**config.mk**
```make
export PLATFORM = asap7
export DESIGN_NAME = down_counter
export DESIGN_NICKNAME = d
export VERILOG_FILES = /design/src/rtl/down_counter_pkg.sv /design/src/rtl/down_counter_prescaler.sv /design/src/rtl/down_counter.sv
export SDC_FILE = /design/constraint.sdc
export NUM_CORES = 1
export LEC_CHECK = 0
export ABC_AREA = 1
export BUFFER_PORTS_ARGS = -buffer_cell BUFx2_ASAP7_75t_R
export CORE_AREA = 0.5 0.5 6.4 8
export CORNER = WC
export CTS_CLUSTER_DIAMETER = 30
export DETAILED_ROUTE_END_ITERATION = 7
export DIE_AREA = 0 0 6.9 8.5
export MAX_ROUTING_LAYER = M5
export PLACE_DENSITY = 0.74
export SLEW_MARGIN = 10
export SYNTH_ARGS = -nofsm -noshare
export SYNTH_HDL_FRONTEND = slang
export SYNTH_SLANG_ARGS = --single-unit
```
**constraint.sdc**
```tcl
# times in ps, capacitances in fF
create_clock -name clk -period 346 [get_ports clk]
set_input_delay 17.3 -clock clk [delete_from_list [all_inputs] [get_ports clk]]
set_output_delay 17.3 -clock clk [all_outputs]
set_load 3 [all_outputs]
```
**src/rtl/down_counter_pkg.sv**
```systemverilog
// down_counter_pkg: shared types and constants for the down_counter slice.
// Holds the FSM state encoding, the default width and the prescaler width helper.
package down_counter_pkg;

    localparam int DC_W = 8;

    typedef enum logic [1:0] {
        ST_IDLE = 2'b00,
        ST_RUN  = 2'b01,
        ST_EXP  = 2'b10
    } dc_state_e;

    // Prescaler count width; never below one bit so pre=1 still has a register.
    function automatic int pc_width(input int p);
        return (p > 1) ? $clog2(p) : 1;
    endfunction

endpackage

```
**src/rtl/down_counter_prescaler.sv**
```systemverilog
// down_counter_prescaler: counts enabled pulses and flags every pre-th one.
// Ports: clk, rst_b (async low), clr (sync), en (pulse in), tick (comb out).
import down_counter_pkg::*;

module down_counter_prescaler #(
    parameter int pre = 1
) (
    input  logic clk,
    input  logic rst_b,
    input  logic clr,
    input  logic en,
    output logic tick
);

    localparam int PW = pc_width(pre);
    localparam logic [PW-1:0] LAST = PW'(pre - 1);

    logic [PW-1:0] cnt_q;
    logic [PW-1:0] cnt_d;

    assign tick = en & (cnt_q == LAST);

    always_comb begin
        cnt_d = cnt_q;
        if (clr) begin
            cnt_d = '0;
        end else if (tick) begin
            cnt_d = '0;
        end else if (en) begin
            cnt_d = cnt_q + 1'b1;
        end
    end

    always_ff @(posedge clk or negedge rst_b) begin
        if (!rst_b) begin
            cnt_q <= '0;
        end else begin
            cnt_q <= cnt_d;
        end
    end

endmodule

```
**src/rtl/down_counter.sv**
```systemverilog
// down_counter: loadable down-counter/timer with reload, prescaler and tc pulse.
// Ports: clk, rst_b, clr, ld, din, c_down, auto_rl in; q, zero, tc, busy out.
import down_counter_pkg::*;

module down_counter #(
    parameter int w   = DC_W,
    parameter int pre = 1
) (
    input  logic         clk,
    input  logic         rst_b,
    input  logic         clr,
    input  logic         ld,
    input  logic [w-1:0] din,
    input  logic         c_down,
    input  logic         auto_rl,
    output logic [w-1:0] q,
    output logic         zero,
    output logic         tc,
    output logic         busy
);

    dc_state_e    state_q, state_d;
    logic [w-1:0] q_q, q_d;
    logic [w-1:0] rl_q, rl_d;
    logic         tc_q, tc_d;
    logic         busy_q, busy_d;
    logic         pre_en;
    logic         tick;

    // Pulses only advance the prescaler while running.
    assign pre_en = c_down & (state_q == ST_RUN);

    down_counter_prescaler #(
        .pre(pre)
    ) u_pre (
        .clk  (clk),
        .rst_b(rst_b),
        .clr  (clr | ld),
        .en   (pre_en),
        .tick (tick)
    );

    always_comb begin
        state_d = state_q;
        q_d     = q_q;
        rl_d    = rl_q;
        tc_d    = 1'b0;
        if (clr) begin
            state_d = ST_IDLE;
            q_d     = '0;
        end else if (ld) begin
            q_d     = din;
            rl_d    = din;
            state_d = (din != '0) ? ST_RUN : ST_EXP;
        end else if (tick) begin
            if (q_q > w'(1)) begin
                q_d = q_q - w'(1);
            end else begin
                tc_d = 1'b1;
                if (auto_rl) begin
                    q_d = rl_q;
                end else begin
                    q_d     = '0;
                    state_d = ST_EXP;
                end
            end
        end
        busy_d = (state_d == ST_RUN);
    end

    always_ff @(posedge clk or negedge rst_b) begin
        if (!rst_b) begin
            state_q <= ST_IDLE;
            q_q     <= '0;
            rl_q    <= '0;
            tc_q    <= 1'b0;
            busy_q  <= 1'b0;
        end else begin
            state_q <= state_d;
            q_q     <= q_d;
            rl_q    <= rl_d;
            tc_q    <= tc_d;
            busy_q  <= busy_d;
        end
    end

    assign q    = q_q;
    assign zero = (q_q == '0);
    assign tc   = tc_q;
    assign busy = busy_q;

endmodule

```
=== Yosys cells after proc, flatten, opt, wreduce, memory -nomap -nowiden ===
Cells that the tools add are included.

* $add $sub $neg: 2
* $mul: 0
* Divide/modulo/power cells: 0
* $lt $le $gt $ge: 1
* Eq/ne operators: 2
* Shift-type cells: 0
* Muxes and demuxes: 18
* Bitwise logic cells: 5
* Reduce and logical (&&, ||, !) cells: 5

{| class="wikitable"
|+ Operators with widths
! kind !! number
|-
| $mux 8 || 5
|-
| $mux 2 || 6
|-
| $gt 8x1->1 const B || 1
|-
| $logic_not 8->1 || 1
|-
| $reduce_bool 8->1 || 1
|-
| $sub 8x1->8 const B || 1
|-
| $mux 1 || 7
|-
| $reduce_bool 3->1 || 2
|-
| $eq 2x1->1 const B || 2
|-
| $and 1x1->1 || 2
|-
| $not 1->1 || 2
|-
| $reduce_and 2->1 || 1
|-
| $add 1x1->1 const B || 1
|-
| $or 1x1->1 || 1
|}

* Register bits after elaboration: 21
* Bits in latches: 0
* RAM bits: 0
* Bits in read-only memories: 0
* Word-level logic and storage cells: 39
* Memories kept: 0

=== Depth between registers and ports, before layout ===
* Depth in word-level cells: 7
* Depth in mapped cells: 8
* Mapped depth without buffers: 8

=== Modules after synthesis ===
A second synthesis with hierarchy kept.

* Cell total of the unflattened synthesis: 170
* Area, all modules: 20.981 µm²

{| class="wikitable"
|+ By module, submodules not included
! module !! instances !! cells an instance !! area an instance (µm²) !! seq. area each (µm²)
|-
| down_counter || 1 || 166 || 20.310 || 7.582
|-
| down_counter_prescaler || 1 || 4 || 0.671 || 0.379
|}

=== Worst setup path after synthesis ===
No wires, ideal clock.

* Path kind: reg-to-reg
* Start: register q_q[1] (netlist: q[1])
* End: register q_q[5] (netlist: q[5])
* Library setup time: 37.5 ps
* Arrival time: 334.3 ps
* Slack: -25.8 ps
* Cell stages (with the launch flop): 8
* Cells stage by stage: DFFASRHQNx1 > NAND2x1 > NOR2x2 > NAND2x2 > INVx1 > AOI21x1 > OAI21x1 > AOI21x1

* Cells in the longest elaborated chain, start to end: 5
* Elaborated cells between the ends (all ways): 6
* Classes of those cells: add/sub: 1; order compare: 1; mux: 4

{| class="wikitable"
|+ RTL lines
! element !! line !! RTL
|-
| start, declared || down_counter.sv:23 || <nowiki>logic [w-1:0] q_q, q_d;</nowiki>
|-
| start signal, assigned || down_counter.sv:80 || <nowiki>q_q <= q_d;</nowiki>
|-
| $sub 8x1->8 / $gt 8x1->1 (equally long branches) || down_counter.sv:57, down_counter.sv:56 ||
|-
| $mux 8 * || down_counter.sv:56 || <nowiki>if (q_q > w'(1)) begin</nowiki>
|-
| $mux 8 * || down_counter.sv:55 || <nowiki>end else if (tick) begin</nowiki>
|-
| $mux 8 * || down_counter.sv:51 || <nowiki>end else if (ld) begin</nowiki>
|-
| $mux 8 * || down_counter.sv:48 || <nowiki>if (clr) begin</nowiki>
|}

Mark *: on every way between the ends. The rest lies on a longest branch, timed or not. The select of a mux whose other input is x is not followed.
A chain may end at the register's enable or synchronous reset.

=== Final worst setup path ===
* Start: register q_q[5] (netlist: q[5])
* End: register busy_q (netlist: busy)

* Cells in the longest elaborated chain, start to end: 6

{| class="wikitable"
|+ RTL lines
! element !! line !! RTL
|-
| $gt 8x1->1 || down_counter.sv:56 ||
|-
| $mux 2 || down_counter.sv:56 ||
|-
| $mux 2 || down_counter.sv:55 ||
|-
| $mux 2 || down_counter.sv:51 ||
|-
| $mux 2 || down_counter.sv:48 ||
|-
| $eq 2x1->1 || down_counter.sv:68 || <nowiki>busy_d = (state_d == ST_RUN);</nowiki>
|-
| via busy_d || down_counter.sv:26 || <nowiki>logic busy_q, busy_d;</nowiki>
|-
| end signal, assigned || down_counter.sv:83 || <nowiki>busy_q <= busy_d;</nowiki>
|-
| end, declared || down_counter.sv:26 ||
|}

The timed path passes the listed nets, and every way through them passes these cells.

==> impl_metrics.ini <==
[cts]
htree_num_levels = 1
cts_sinks = 21
numCtsBuffers = 3
clk_path_buf_depth = 2
ctsRootBufferMaster = BUFx2
worstSkewPairLatency_ps = 70
cts.clk_slew.worst_paths_ps = 57
cts_tree = built

[global_route]
grt_overflow_total = 0
grt_use_total_pct = 11.27
grt_pass1_wl_um = 640
grt_pass1_vias = 1490
grt_max_degree = 22

[yosys]
synth_xor_area_share_pct = 0.7763
syn_area_per_cell_sq_um = 0.1260
synth_adder_area_share_pct = 0
yosys.area_share.simple_pct = 31.40
synth_area_sq_um = 20.66
yosysSeqAreaShare_pct = 38.53
synth_warnings = 1
synth_compound_area_share_pct = 20.61
syn_inst = 164
synth_comb_area_leader = simple AND/OR/NAND/NOR gates
synth_cell_types = 24
ys_seq_elements = 21

[placed_design]
dpl.hpwl_um = 296.6
dpl_worst_slack_ps = -4.835
gp_congestion = 0.5235
port_buffers = 24
dpl-instance-area_sq_um = 25.85

[route]
dr.pass1.iters = 3
ant_nets = 0
vias = 1557
drcViolationCount = 0
wl_m2_um = 142
wl_per_cell_um = 1.255
dr.first_iter.drc_count = 31
via_per_inst = 5.296
wl_m4_um = 20
dr_wl_m3_um = 196
wl_um = 369

[critical_path]
required_ps = 392
crit_chain = NAND2x1, NOR2x2, NAND2x2, BUFx6f, NOR2x2, AOI21x1, OAI21x1, NOR2x2
crit_slowest_cell = DFFASRHQNx1
critPathCaptureType = register
critPathArrivalTime_ps = 397
cp_max_fo = 4
crit_path_max_incr_delay_ps = 110
critical-path-top-delay-family = simple AND/OR/NAND/NOR gates
r2r-start = q[5]
critPathKind = reg2reg
path_buf_inv = 1
crit_start = q[5]
cp_common_cell = NOR2x2
setup.worst_path.start_class = register

[layout]
fillers = 252
diodes = 0
final_common_cell = BUFx2
fin_area_sq_um = 27.44
area_delta_synth_final_pct = 32.82
layout_common_cells = BUFx2 (55), INVx1 (28), NOR2x1 (26), DFFASRHQNx1 (21), TIEHIx1 (21)
final_nets = 255
drive_gt1_share_pct = 35.83
fin_util_pct = 64.54

[pwr]
p_total_mw = 0.1475
p_leak_nw = 264.5
ir_drop_v = 0.003302
power_density_mw_per_mm2 = 5377

[sta]
min_period_over_period_pct = 101.3
finalSetupViolCount = 3
final_hold_viol_count = 0
holdWs_ps = 0.9062
setup_ws_ps = -4.395
clock-skew-final_ps = 6.402
fin_crit_ps = 350.4
rsz0062_at_grt = yes
drv_slew = 0
slew_headroom_pct = 49.73
fmax_ghz = 2.854
max_slew.worst_pin.slew_ps = 160.9

[die]
dieArea_sq_um = 58.65
core_area_sq_um = 42.52
row_count = 27
die_h_um = 8.500
initial_core_util_pct = 48.59
die_x_um = 6.900
boundaryPins = 25

[flow_run]
drv_cap = 0

[status]
outcome = finished with violations
violations = negative setup slack

[hold_path]
hold_class = in2reg
holdCritStartpoint = din[7]
routing by layer:
metal | up-vias | part of all wire, % | track usage (%)
M7 | - | 0 | -
M6 | 0 | 0 | -
M5 | 0 | 2.4 | 2.435
M4 | 13 | 5.4 | 1.899
M3 | 60 | 53 | 19.05
M2 | 837 | 38 | 18.66
M1 | 647 | - | -
logic make-up (layout without fill, tap and decap cells):
group | after synthesis | after routing
flops | 21 | 21
compound gates | 39 | 39
simple gates | 67 | 67
buf+inv | 35 | 91
other cells | 1 | 21
xor+xnor | 1 | 1
flip-flops by register name, indices dropped and copies added, names as in the netlist:
register	count
q	8
u_pre.cnt_q	1
rl_q	8
state_q	2
busy	1
tc	1
worst reg2reg max path, stage delays in order (launching register included):
cell and delay (ps):
DFFASRHQNx1 110, NAND2x1 41, NOR2x2 27, NAND2x2 30
BUFx6f 35, NOR2x2 18, AOI21x1 23, OAI21x1 25
NOR2x2 19
power by group:
group	leakage (nW)	internal [mW]	switching, mW
clock network	3.77	0.00919	0.0173
logic	215	0.0296	0.0391
registers	46.0	0.0484	0.00363
area by class of cell:
cell class	count	area, sq um	area share, %
inverter	32	1.487	5.420
tie	21	0.9185	3.347
multi-input combinational	107	11.08	40.38
clock buffer	4	0.2916	1.063
tap	54	1.575	5.739
sequential	21	7.961	29.01
timing repair buffer	55	4.126	15.04
timing repair:
action | CTS | global route
setup buffers | 5 | 1
endpoints found under the hold margin | 28 | 0
pin swaps | 2 | 2
resized for setup | 2 | 3
endpoints found under the setup margin | 4 | 11
hold buffers | 8 | 0
worst paths after layout:
| check | end | slack, ps | cells after the start |
|---|---|---|---|
| min in group asynchronous | u_pre.cnt_q | 2 | 3 |
| worst max-delay path | busy | -4 | 8 |
| worst max register to register | busy | -4 | 8 |
| max in group asynchronous | q[7] | 304 | 3 |
| worst min register to register | rl_q[5] | 102 | 2 |
| worst min-delay path | rl_q[7] | 0.9 | 4 |
stage by stage:
step           std cells  TNS, ps
2_1_floorplan        184   -135.1
3_3_place_gp         276   -2.877
3_5_place_dp         276   -4.835
4_1_cts              293   -8.252
5_1_grt              294   -101.6
6_report             294   -11.97
Yosys cell counts, drive strengths merged:
cell	instances	area, sq um
NOR2	33	3.178
INV	32	1.473
DFFASRHQN	21	7.961
OAI21	13	1.516
AOI21	12	1.400
NAND2	12	1.225
AO21	9	0.7873
AND2	7	0.6124
AND3	6	0.5249
AND4	5	0.5103
OA21	4	0.4082
BUF	3	0.2770
OR3	2	0.1750
NAND3	1	0.1604
OAI22	1	0.1458
OR4	1	0.1021
TIEHI	1	0.04374
XOR2	1	0.1604
No activity file was read; power rests on OpenSTA's default activity.
